**config.mk**
```make
export PLATFORM = asap7
export DESIGN_NAME = ehgu_ram_stream_reader
export DESIGN_NICKNAME = d
export VERILOG_FILES = /design/src/rtl/ehgu_ram_rd_pkg.sv /design/src/rtl/ehgu_sync_fifo.sv /design/src/rtl/ehgu_ram_stream_reader.sv
export SDC_FILE = /design/constraint.sdc
export NUM_CORES = 1
export LEC_CHECK = 0
export ABC_CLOCK_PERIOD_IN_PS = 450
export BUFFER_PORTS_ARGS = -buffer_cell BUFx2_ASAP7_75t_R
export CAP_MARGIN = 15
export CELL_PAD_IN_SITES_DETAIL_PLACEMENT = 1
export CELL_PAD_IN_SITES_GLOBAL_PLACEMENT = 1
export CORE_MARGIN = 1
export CORE_UTILIZATION = 45
export CORNER = BC
export DETAILED_ROUTE_END_ITERATION = 8
export PLACE_DENSITY_LB_ADDON = 0.1
export SLEW_MARGIN = 20
export SYNTH_ARGS = -nofsm -noshare
export SYNTH_HDL_FRONTEND = slang
export SYNTH_SLANG_ARGS = --single-unit
```
**constraint.sdc**
```tcl
# times in ps, capacitances in fF
create_clock -name clk -period 450 [get_ports clk]
set_clock_uncertainty 20 [all_clocks]
set_input_delay 45 -clock clk [delete_from_list [all_inputs] [get_ports clk]]
set_output_delay 45 -clock clk [all_outputs]
set_load 0.5 [all_outputs]
```
**src/rtl/ehgu_ram_rd_pkg.sv**
```systemverilog
// ehgu_ram_rd_pkg: shared types and constants for the ehgu RAM stream reader.
//   rd_state_e  : reader FSM states (IDLE, RUN, DRAIN, DONE)
//   STALL_CNT_W : width of the optional stall counter output
package ehgu_ram_rd_pkg;

    localparam int STALL_CNT_W = 16;

    typedef enum logic [1:0] {
        IDLE  = 2'd0,
        RUN   = 2'd1,
        DRAIN = 2'd2,
        DONE  = 2'd3
    } rd_state_e;

endpackage

```
**src/rtl/ehgu_sync_fifo.sv**
```systemverilog
// ehgu_sync_fifo: small synchronous FIFO with occupancy count.
// DEPTH need not be a power of two; pointers wrap explicitly.
// Ports:
//   clk, rst_n : clock, asynchronous active-low reset
//   i_push     : write i_data (dropped if full and not popping)
//   i_data     : write data
//   i_pop      : consume head entry (ignored when empty)
//   o_data     : head entry, valid while !o_empty
//   o_full     : all DEPTH entries occupied
//   o_empty    : no entries
//   o_count    : current occupancy 0..DEPTH
// A simultaneous push and pop leaves the count unchanged; both take effect.
module ehgu_sync_fifo #(
    parameter int WIDTH = 9,
    parameter int DEPTH = 4,
    localparam int CW = $clog2(DEPTH + 1),
    localparam int PW = (DEPTH > 1) ? $clog2(DEPTH) : 1
) (
    input  logic             clk,
    input  logic             rst_n,
    input  logic             i_push,
    input  logic [WIDTH-1:0] i_data,
    input  logic             i_pop,
    output logic [WIDTH-1:0] o_data,
    output logic             o_full,
    output logic             o_empty,
    output logic [CW-1:0]    o_count
);

    logic [WIDTH-1:0] r_mem [DEPTH];
    logic [PW-1:0]    r_wr_ptr;
    logic [PW-1:0]    r_rd_ptr;
    logic [CW-1:0]    r_count;
    logic             w_do_push;
    logic             w_do_pop;

    function automatic logic [PW-1:0] ptr_next(input logic [PW-1:0] p);
        return (p >= PW'(DEPTH - 1)) ? '0 : p + PW'(1);
    endfunction

    assign o_empty   = (r_count == '0);
    assign o_full    = (r_count == CW'(DEPTH));
    assign w_do_pop  = i_pop && !o_empty;
    // A push into a full FIFO is accepted only when the head leaves this cycle.
    assign w_do_push = i_push && (!o_full || w_do_pop);
    assign o_data    = r_mem[r_rd_ptr];
    assign o_count   = r_count;

    // Storage is not reset; the count alone decides what is valid.
    always_ff @(posedge clk) begin
        if (w_do_push) begin
            r_mem[r_wr_ptr] <= i_data;
        end
    end

    always_ff @(posedge clk or negedge rst_n) begin
        if (!rst_n) begin
            r_wr_ptr <= '0;
            r_rd_ptr <= '0;
            r_count  <= '0;
        end else begin
            if (w_do_push) begin
                r_wr_ptr <= ptr_next(r_wr_ptr);
            end
            if (w_do_pop) begin
                r_rd_ptr <= ptr_next(r_rd_ptr);
            end
            case ({w_do_push, w_do_pop})
                2'b10:   r_count <= r_count + CW'(1);
                2'b01:   r_count <= r_count - CW'(1);
                default: r_count <= r_count;
            endcase
        end
    end

endmodule

```
**src/rtl/ehgu_ram_stream_reader.sv**
```systemverilog
// ehgu_ram_stream_reader: read-side master for the ehgu dual-port RAM.
// Takes a (base_addr, len) block command, reads len words from the RAM read
// port (address wraps DEPTH-1 -> 0) and returns them as a valid/ready stream
// with out_last on the final word.
// Optional build macro: EHGU_RAM_RD_STALL_CNT_EN adds output stall_cnt.
// Ports:
//   clk, rst_n           : clock, asynchronous active-low reset
//   start, base_addr, len: command strobe (sampled only when idle) and fields
//   busy                 : command in progress (RUN, DRAIN, DONE)
//   done                 : one-cycle pulse at end of command
//   renable, raddr       : RAM read port request
//   rdata                : RAM read data, valid the cycle after renable
//   out_valid/out_ready  : stream handshake
//   out_data, out_last   : stream payload and final-beat marker
//   stall_cnt            : (macro only) cycles with out_valid & !out_ready
//   dbg_state            : current FSM state
// Handshake: a beat transfers on a cycle where out_valid && out_ready; once
// out_valid is high, out_valid, out_data and out_last hold until that cycle.
module ehgu_ram_stream_reader
    import ehgu_ram_rd_pkg::*;
#(
    parameter int DEPTH     = 3,
    parameter int WIDTH     = 8,
    parameter int LEN_W     = 8,
    parameter int BUF_DEPTH = 4,
    localparam int AW = (DEPTH > 1) ? $clog2(DEPTH) : 1,
    localparam int CW = $clog2(BUF_DEPTH + 1)
) (
    input  logic             clk,
    input  logic             rst_n,
    input  logic             start,
    input  logic [AW-1:0]    base_addr,
    input  logic [LEN_W-1:0] len,
    output logic             busy,
    output logic             done,
    output logic             renable,
    output logic [AW-1:0]    raddr,
    input  logic [WIDTH-1:0] rdata,
    output logic             out_valid,
    input  logic             out_ready,
    output logic [WIDTH-1:0] out_data,
    output logic             out_last,
`ifdef EHGU_RAM_RD_STALL_CNT_EN
    output logic [STALL_CNT_W-1:0] stall_cnt,
`endif
    output logic [1:0]       dbg_state
);

    rd_state_e        r_state;
    logic [AW-1:0]    r_addr;
    logic [LEN_W-1:0] r_remaining;
    logic             r_inflight;       // read issued last cycle; rdata valid now
    logic             r_inflight_last;  // that read was the len-th word

    logic             w_issue;
    logic             w_pop;
    logic             w_accept;
    logic             w_fifo_full;
    logic             w_fifo_empty;
    logic [CW-1:0]    w_fifo_count;
    logic [WIDTH:0]   w_fifo_data;

    // Credit check: words already buffered plus the one still in the RAM
    // register must leave room for the word this issue will produce.
    assign w_issue = (r_state == RUN) && (r_remaining != '0) && !w_fifo_full &&
                     ((int'(w_fifo_count) + int'(r_inflight)) < BUF_DEPTH);

    assign w_pop    = out_valid && out_ready;
    assign w_accept = (r_state == IDLE) && start;

    assign renable   = w_issue;
    assign raddr     = w_issue ? r_addr : '0;
    assign busy      = (r_state != IDLE);
    assign done      = (r_state == DONE);
    assign dbg_state = r_state;

    // Gate the head entry so the stream shows zeros, not stale storage, when empty.
    assign out_valid = !w_fifo_empty;
    assign out_data  = w_fifo_empty ? '0 : w_fifo_data[WIDTH-1:0];
    assign out_last  = !w_fifo_empty && w_fifo_data[WIDTH];

    ehgu_sync_fifo #(
        .WIDTH (WIDTH + 1),
        .DEPTH (BUF_DEPTH)
    ) u_fifo (
        .clk     (clk),
        .rst_n   (rst_n),
        .i_push  (r_inflight),
        .i_data  ({r_inflight_last, rdata}),
        .i_pop   (w_pop),
        .o_data  (w_fifo_data),
        .o_full  (w_fifo_full),
        .o_empty (w_fifo_empty),
        .o_count (w_fifo_count)
    );

    always_ff @(posedge clk or negedge rst_n) begin
        if (!rst_n) begin
            r_state         <= IDLE;
            r_addr          <= '0;
            r_remaining     <= '0;
            r_inflight      <= 1'b0;
            r_inflight_last <= 1'b0;
        end else begin
            // rdata is only captured the cycle after an issue; otherwise the
            // RAM output is undefined and must not reach the FIFO.
            r_inflight      <= w_issue;
            r_inflight_last <= w_issue && (r_remaining == LEN_W'(1));

            case (r_state)
                IDLE: begin
                    if (start) begin
                        if (len != '0) begin
                            r_state     <= RUN;
                            r_addr      <= base_addr;
                            r_remaining <= len;
                        end else begin
                            r_state <= DONE;
                        end
                    end
                end
                RUN: begin
                    if (w_issue) begin
                        r_remaining <= r_remaining - LEN_W'(1);
                        r_addr      <= (r_addr >= AW'(DEPTH - 1)) ? '0 : r_addr + AW'(1);
                        if (r_remaining == LEN_W'(1)) begin
                            r_state <= DRAIN;
                        end
                    end
                end
                DRAIN: begin
                    if (w_pop && out_last) begin
                        r_state <= DONE;
                    end
                end
                DONE: begin
                    r_state <= IDLE;
                end
                default: begin
                    r_state <= IDLE;
                end
            endcase
        end
    end

`ifdef EHGU_RAM_RD_STALL_CNT_EN
    logic [STALL_CNT_W-1:0] r_stall_cnt;

    always_ff @(posedge clk or negedge rst_n) begin
        if (!rst_n) begin
            r_stall_cnt <= '0;
        end else if (w_accept) begin
            r_stall_cnt <= '0;
        end else if (busy && out_valid && !out_ready && (r_stall_cnt != '1)) begin
            r_stall_cnt <= r_stall_cnt + STALL_CNT_W'(1);
        end
    end

    assign stall_cnt = r_stall_cnt;
`else
    logic w_accept_unused;
    assign w_accept_unused = w_accept;
`endif

endmodule

```
==> results.toml, run 1 <==
[clock_network]
clk_latency_ps = 45
cts_max_level = 3
post_cts_resized = 0
cts_sinks = 57
clockRootBuffer = "BUFx2"
clk_path_buf_depth = 2
cts_buffers = 9
cts_tree = "built"
cts_setup_buffers = 0
clkTransAtPathRegs_ps = 24

[route]
dr_wl_m3_um = 406
drtIter0Drc = 50
wl_per_cell_um = 1.735
wl_m4_um = 70
drt_first_pass_iters = 4
drc = 0
ant_nets = 0
drt-total-wl_um = 819
vias_per_cell = 6.583
vias = 3107
routedLengthm2_um = 319

[synth]
syn-instance-count = 331
avgSynthCellArea_um2 = 0.1317
synth_comb_area_leader = "compound AO/OA/AOI/OAI gates"
synth-xor-area-share_pct = 1.472
async_flop_share_pct = 36.84
synthSimpleGateAreaFrac_pct = 23.14
yosys_warnings = 1
yosysSeqAreaShare_pct = 42.34
ys_types = 34
netlist_area_um2 = 43.59
synth_compound_area_share_pct = 25.22
ys_ff_latch = 57
synth_ff_type = "DFFHQNx1"
synthAdderAreaFrac_pct = 0

[timing]
max_freq_ghz = 3.129
rsz0062_at_grt = "false"
relSlewSlack_pct = 60.00
fin_setup_tns_ps = 0
min_period_ps = 319.6
tightest_slew_ps = 128.0
fin_ws_ps = 130.4
finalSetupViolCount = 0
period_share_pct = 71.02
hold_violations = 0
report.final.slew_viol_count = 0

[worst_setup_path]
cp.required_ps = 385
end_kind = "output port"
crit_type = "reg -> out"
cp-start-kind = "flip-flop"
crit_fanout = 25
cp.arrival_ps = 255

[final_layout]
syn_to_final_growth_pct = 15.55
drive_above_1_share_pct = 34.00
fin_nets = 417
num_antenna_cells = 0
fillers = 671
stdcell_count = 472
finish.utilization_pct = 53.02
multiInputGateArea_um2 = 21.72
register_area_um2 = 18.46

[die]
initial_core_util_pct = 45.89
die_w_um = 11.84
num_rows = 36
dieArea_um2 = 140.2
ios = 39
core_um2 = 95.00
die_y_um = 11.84

[job]
maxCapViolCount = 0

[grt]
grt_pass1_vias = 2989
gr-total-overflow = 0
grt_first_pass_wirelength_um = 1330
grt_use_total_pct = 7.458
grt_max_degree = 26

[placed_design]
globalplace.congestion = 0.5281
numPortBuffers = 38
dp_slack_ps = 185.7
hpwl_um = 562.4
placed_cells = 440

[power_and_ir_drop]
power.density_nw_per_um2 = 23810
max-vdd-ir-drop_mv = 5.498
p_leak_nw = 27.48

[worst_hold_path]
min-delay-path-class = "in -> reg"

[outcome]
status = "completed"
## cell families after synthesis
| group | count (synthesis) |
|---|---|
| compound gates | 102 |
| simple gates | 110 |
| xor+xnor | 4 |
| buf+inv | 57 |
| flops | 57 |
| other cells | 1 |
## synth_stat cells, types with 2 or more instances
cell type,number,area (um2)
OA21x2,34,3.470
AND3x1,14,1.225
AND4x1,7,0.7144
AO221x1,3,0.4374
BUFx4f,2,0.2333
OA211x2,17,1.983
BUFx3,4,0.3499
AOI21x1,3,0.3499
DFFASRHQNx1,21,7.961
INVx1,34,1.487
AO21x1,26,2.274
NAND2x1,45,3.937
BUFx2,15,1.094
NOR2x1,22,1.925
XNOR2x2,3,0.4811
OR3x1,8,0.6998
DFFHQNx1,36,10.50
AND2x2,5,0.4374
OAI21x1,9,1.050
AOI22x1,7,1.021
OR4x1,2,0.2041
OR5x1,2,0.2333
## power by group
group / switching (W) / internal [W] / total, W / leakage (nW)
registers: 0.000110 / 0.000357 / 0.000468 / 7.90
logic: 0.000257 / 0.000328 / 0.000585 / 18.4
clock network: 0.0000709 / 0.0000759 / 0.000147 / 1.19
total: 0.000439 / 0.000761 / 0.00120 / 27.5
## layer usage
| metal | GRT usage [%] | vias up | share of wire (%) |
|---|---|---|---|
| M1 | - | 1230 | - |
| M2 | 16.03 | 1716 | 39 |
| M3 | 15.01 | 132 | 50 |
| M4 | 2.879 | 29 | 8.5 |
| M5 | 2.590 | 0 | 2.6 |
| M6 | 0 | 0 | 0 |
| M7 | 0 | - | 0 |
## state kept, by name (all words and copies together), names as in the netlist
| signal | cells |
|---|---|
| u_fifo.r_mem | 36 |
| r_remaining | 8 |
| u_fifo.o_count | 3 |
| dbg_state | 2 |
| r_addr | 2 |
| u_fifo.r_rd_ptr | 2 |
| u_fifo.r_wr_ptr | 2 |
| r_inflight | 1 |
| r_inflight_last | 1 |
## critical path, stage by stage, from the launching register on
cell	delay, ps
DFFASRHQNx1	77
BUFx3	40
NAND2x1	9
OA211x2	27
AO21x1	19
AND2x2	16
BUFx2	13
## path summary, 6_finish.rpt
check                                        start                  to  slack, ps  depth (start not counted)
max in group asynchronous                    rst_n  u_fifo.r_rd_ptr[1]        362                          4
worst max register to register   u_fifo.o_count[0]  u_fifo.r_mem[3][1]        193                          5
min in group asynchronous                    rst_n      r_remaining[7]          5                          3
worst min register to register      r_remaining[7]      r_remaining[7]         22                          1
worst min-delay path                        len[2]      r_remaining[2]          4                          4
worst max-delay path            u_fifo.r_rd_ptr[1]            out_last        130                          6
## through the flow
step	hold WS [ps]	instance area, um2	power [W]
2_1_floorplan	8.097	44.47	0.0009861
3_3_place_gp	21.52	47.60	0.001053
3_5_place_dp	21.74	47.60	0.001060
4_1_cts	2.106	50.37	0.001206
5_1_grt	1.552	50.37	0.001245
6_report	3.802	50.37	0.001200
## final cells by class
class	count	area share (%)
Multi-Input combinational cell	216	43.13
Sequential cell	57	36.64
Timing Repair Buffer	55	7.988
Tap cell	72	4.168
Inverter	35	3.068
Clock buffer	15	3.039
Tie cell	21	1.823
Clock inverter	1	0.1447
## timing repair
action	CTS	global route
hold buffers	16	0
setup endpoints to repair	0	0
endpoints found under the hold margin	56	0
## layout by cell type, fill, tap and decap left out, types with 8 or more instances in the layout
| cell | instances |
|---|---|
| BUFx2 | 64 |
| NAND2x1 | 45 |
| DFFHQNx1 | 36 |
| INVx1 | 34 |
| OA21x2 | 34 |
| AO21x1 | 26 |
| NOR2x1 | 22 |
| DFFASRHQNx1 | 21 |
| TIEHIx1 | 21 |
| OA211x2 | 17 |
| AND3x1 | 14 |
| OAI21x1 | 9 |
| OR3x1 | 8 |
Note: power is estimated with default switching activity, not from simulation.
==> run 2: changes to the inputs <==
--- a/config.mk
+++ b/config.mk
@@ -5,7 +5,8 @@
 export SDC_FILE = /design/constraint.sdc
 export NUM_CORES = 1
 export LEC_CHECK = 0
-export ABC_CLOCK_PERIOD_IN_PS = 450
+export ABC_AREA = 1
+export ABC_CLOCK_PERIOD_IN_PS = 310
 export BUFFER_PORTS_ARGS = -buffer_cell BUFx2_ASAP7_75t_R
 export CAP_MARGIN = 15
 export CELL_PAD_IN_SITES_DETAIL_PLACEMENT = 1
==> constraint.sdc (replaced) <==
# times in ps, capacitances in fF
create_clock -name clk -period 310 [get_ports clk]
set_clock_uncertainty 20 [all_clocks]
set_input_delay 31 -clock clk [delete_from_list [all_inputs] [get_ports clk]]
set_output_delay 31 -clock clk [all_outputs]
set_load 0.5 [all_outputs]
==> results.toml, run 2 <==
[outcome]
status = "completed"

[worst_hold_path]
hold_end = "r_remaining[7]"
min-delay-path-class = "in -> reg"
hp-start = "len[7]"
hold_depth = 5

[die]
die_y_um = 12.18
num_rows = 37
ios = 39
dieArea_um2 = 148.4
initial_core_util_pct = 46.00
die_w_um = 12.18
core_um2 = 101.4

[grt]
grt_pass1_vias = 3237
grt_first_pass_wirelength_um = 1488
grt_use_total_pct = 7.706
gr-total-overflow = 0
grt_max_degree = 23

[route]
vias = 3126
routedLengthm2_um = 353
wl_per_cell_um = 1.680
vias_per_cell = 6.058
ant_nets = 0
drtIter0Drc = 24
dr_wl_m3_um = 437
drt_first_pass_iters = 2
wl_m4_um = 54
drt-total-wl_um = 867
drc = 0

[timing]
rsz0062_at_grt = "false"
fin_setup_tns_ps = 0
tightest_slew_ps = 145.9
max_freq_ghz = 3.514
hold_violations = 0
report.final.slew_viol_count = 0
relSlewSlack_pct = 54.40
min_period_ps = 284.6
finalSetupViolCount = 0
period_share_pct = 91.79

[clock_network]
clk_path_buf_depth = 2
cts_sinks = 57
post_cts_resized = 0
clk_latency_ps = 44
cts_max_level = 3
clkTransAtPathRegs_ps = 22
cts_tree = "built"
clockRootBuffer = "BUFx2"
cts_buffers = 9

[worst_setup_path]
rr_worst_depth = 8
crit_fanout = 8
r2r_slack_ps = 47
end_kind = "output port"
crit_type = "reg -> out"
cp.required_ps = 259
worstReg2RegStart = "r_remaining[1]"
cp-start-kind = "flip-flop"
rr_endpoint = "r_remaining[7]"
cp.arrival_ps = 234

[synth]
async_flop_share_pct = 36.84
avgSynthCellArea_um2 = 0.1337
syn-instance-count = 349
ys_ff_latch = 57
ys_types = 27
synth.most_common_cell = "NAND2x1"
synth_commonest_cells = "43 x NAND2x1, 41 x AO21x1, 38 x NOR2x1, 36 x DFFHQNx1, 32 x AOI21x1"
synth.top_cell.area_share_pct = 22.50
yosysSeqAreaShare_pct = 39.56
yosysTopAreaCell = "DFFHQNx1"
synth_ff_type = "DFFHQNx1"
netlist_area_um2 = 46.66
yosys_warnings = 1
synth_area_leaders = "DFFHQNx1 23%, DFFASRHQNx1 17%, NAND2x1 8.1%"

[power_and_ir_drop]
p_leak_nw = 29.07
finalPower_w = 0.001799
swShare_pct = 41.45
pwr-share-comb_pct = 53.7
power_frac_seq_pct = 35.7
max-vdd-ir-drop_mv = 8.264
switchingPower_w = 0.0007457
power.density_nw_per_um2 = 32660
p_clk_share_pct = 10.6
p_int_w = 0.001054

[job]
maxCapViolCount = 0

[placed_design]
placed_cells = 469
hpwl_um = 628.9
numPortBuffers = 38
globalplace.congestion = 0.5104

[final_layout]
fillers = 765
num_antenna_cells = 0
finish.utilization_pct = 54.31
syn_to_final_growth_pct = 18.06
fin_nets = 459
drive_above_1_share_pct = 32.35
final_common_cell = "BUFx2"
final_cell_mix = "80 x BUFx2, 43 x NAND2x1, 41 x AO21x1"
regMostFlops = "u_fifo.r_mem"
largest_register_ffs = 36
stdcell_count = 516
[run 2: what timing repair did]
item                      4_1_cts  5_1_grt
hold buffers                   30        1
hold endpoints to repair       63        1
setup buffers                   0        0
[run 2: cell families (layout without fill, tap and decap cells)]
family,count (synthesis),count (layout),share of synthesized area [%]
compound gates,116,116,25.91
xor+xnor,11,11,3.781
buf+inv,48,121,6.344
flops,57,57,39.56
other cells,1,21,0.09375
simple gates,116,116,24.31
[run 2: area by class of cell]
class	count	area, um2	share of cell area [%]
timing repair buffer	75	5.555	10.08
tap	74	2.158	3.917
inverter	30	1.400	2.541
multi-input combinational	243	25.19	45.74
sequential	57	18.46	33.51
clock buffer	14	1.254	2.276
tie	21	0.9185	1.668
clock inverter	2	0.1458	0.2647
[run 2: layer usage]
| layer | vias to the layer above | GRT usage, % | part of all wire (%) |
|---|---|---|---|
| M1 | 1293 | - | - |
| M2 | 1713 | 16.63 | 41 |
| M3 | 97 | 15.99 | 50 |
| M4 | 23 | 2.539 | 6.2 |
| M5 | 0 | 2.405 | 2.5 |
| M6 | 0 | 0 | 0 |
| M7 | - | 0 | 0 |
[run 2: worst max-delay path, stage by stage, from the launching register on]
cell and delay [ps]:
DFFASRHQNx1 62, NAND3x1 40, INVx1 46, AOI21x1 18, BUFx2 16
[run 2: how the worst max path moves through the flow]
stage / depth (start not counted) / slack [ps] / endpoint / start
2_1_floorplan: 8 / 86 / r_remaining[2] / r_remaining[0]
3_3_place_gp: 8 / 56 / r_remaining[6] / r_remaining[1]
3_5_place_dp: 8 / 51 / r_remaining[7] / r_remaining[1]
4_1_cts: 4 / 25 / out_data[7] / u_fifo.o_count[1]
5_1_grt: 4 / 16 / out_data[4] / u_fifo.o_count[1]
6_report: 4 / 25 / out_data[7] / u_fifo.o_count[1]
[run 2: power groups by stage]
stage / sequential [W] / clock (W) / combinational (W)
floorplan: 0.000623 / 0 / 0.000858
global placement: 0.000651 / 0 / 0.000960
detailed placement: 0.000656 / 0 / 0.000965
CTS: 0.000644 / 0.000194 / 0.000976
global route: 0.000654 / 0.000202 / 0.00102
finish: 0.000642 / 0.000190 / 0.000967
[run 2: metrics by stage]
stage	cell area [um2]	hold slack, ps	setup slack, ps
2_1_floorplan	47.53	-5.904	85.92
3_3_place_gp	51.42	15.57	55.69
3_5_place_dp	51.42	16.00	50.75
4_1_cts	55.01	0.6500	24.71
5_1_grt	55.08	1.763	15.96
6_report	55.08	4.165	25.44
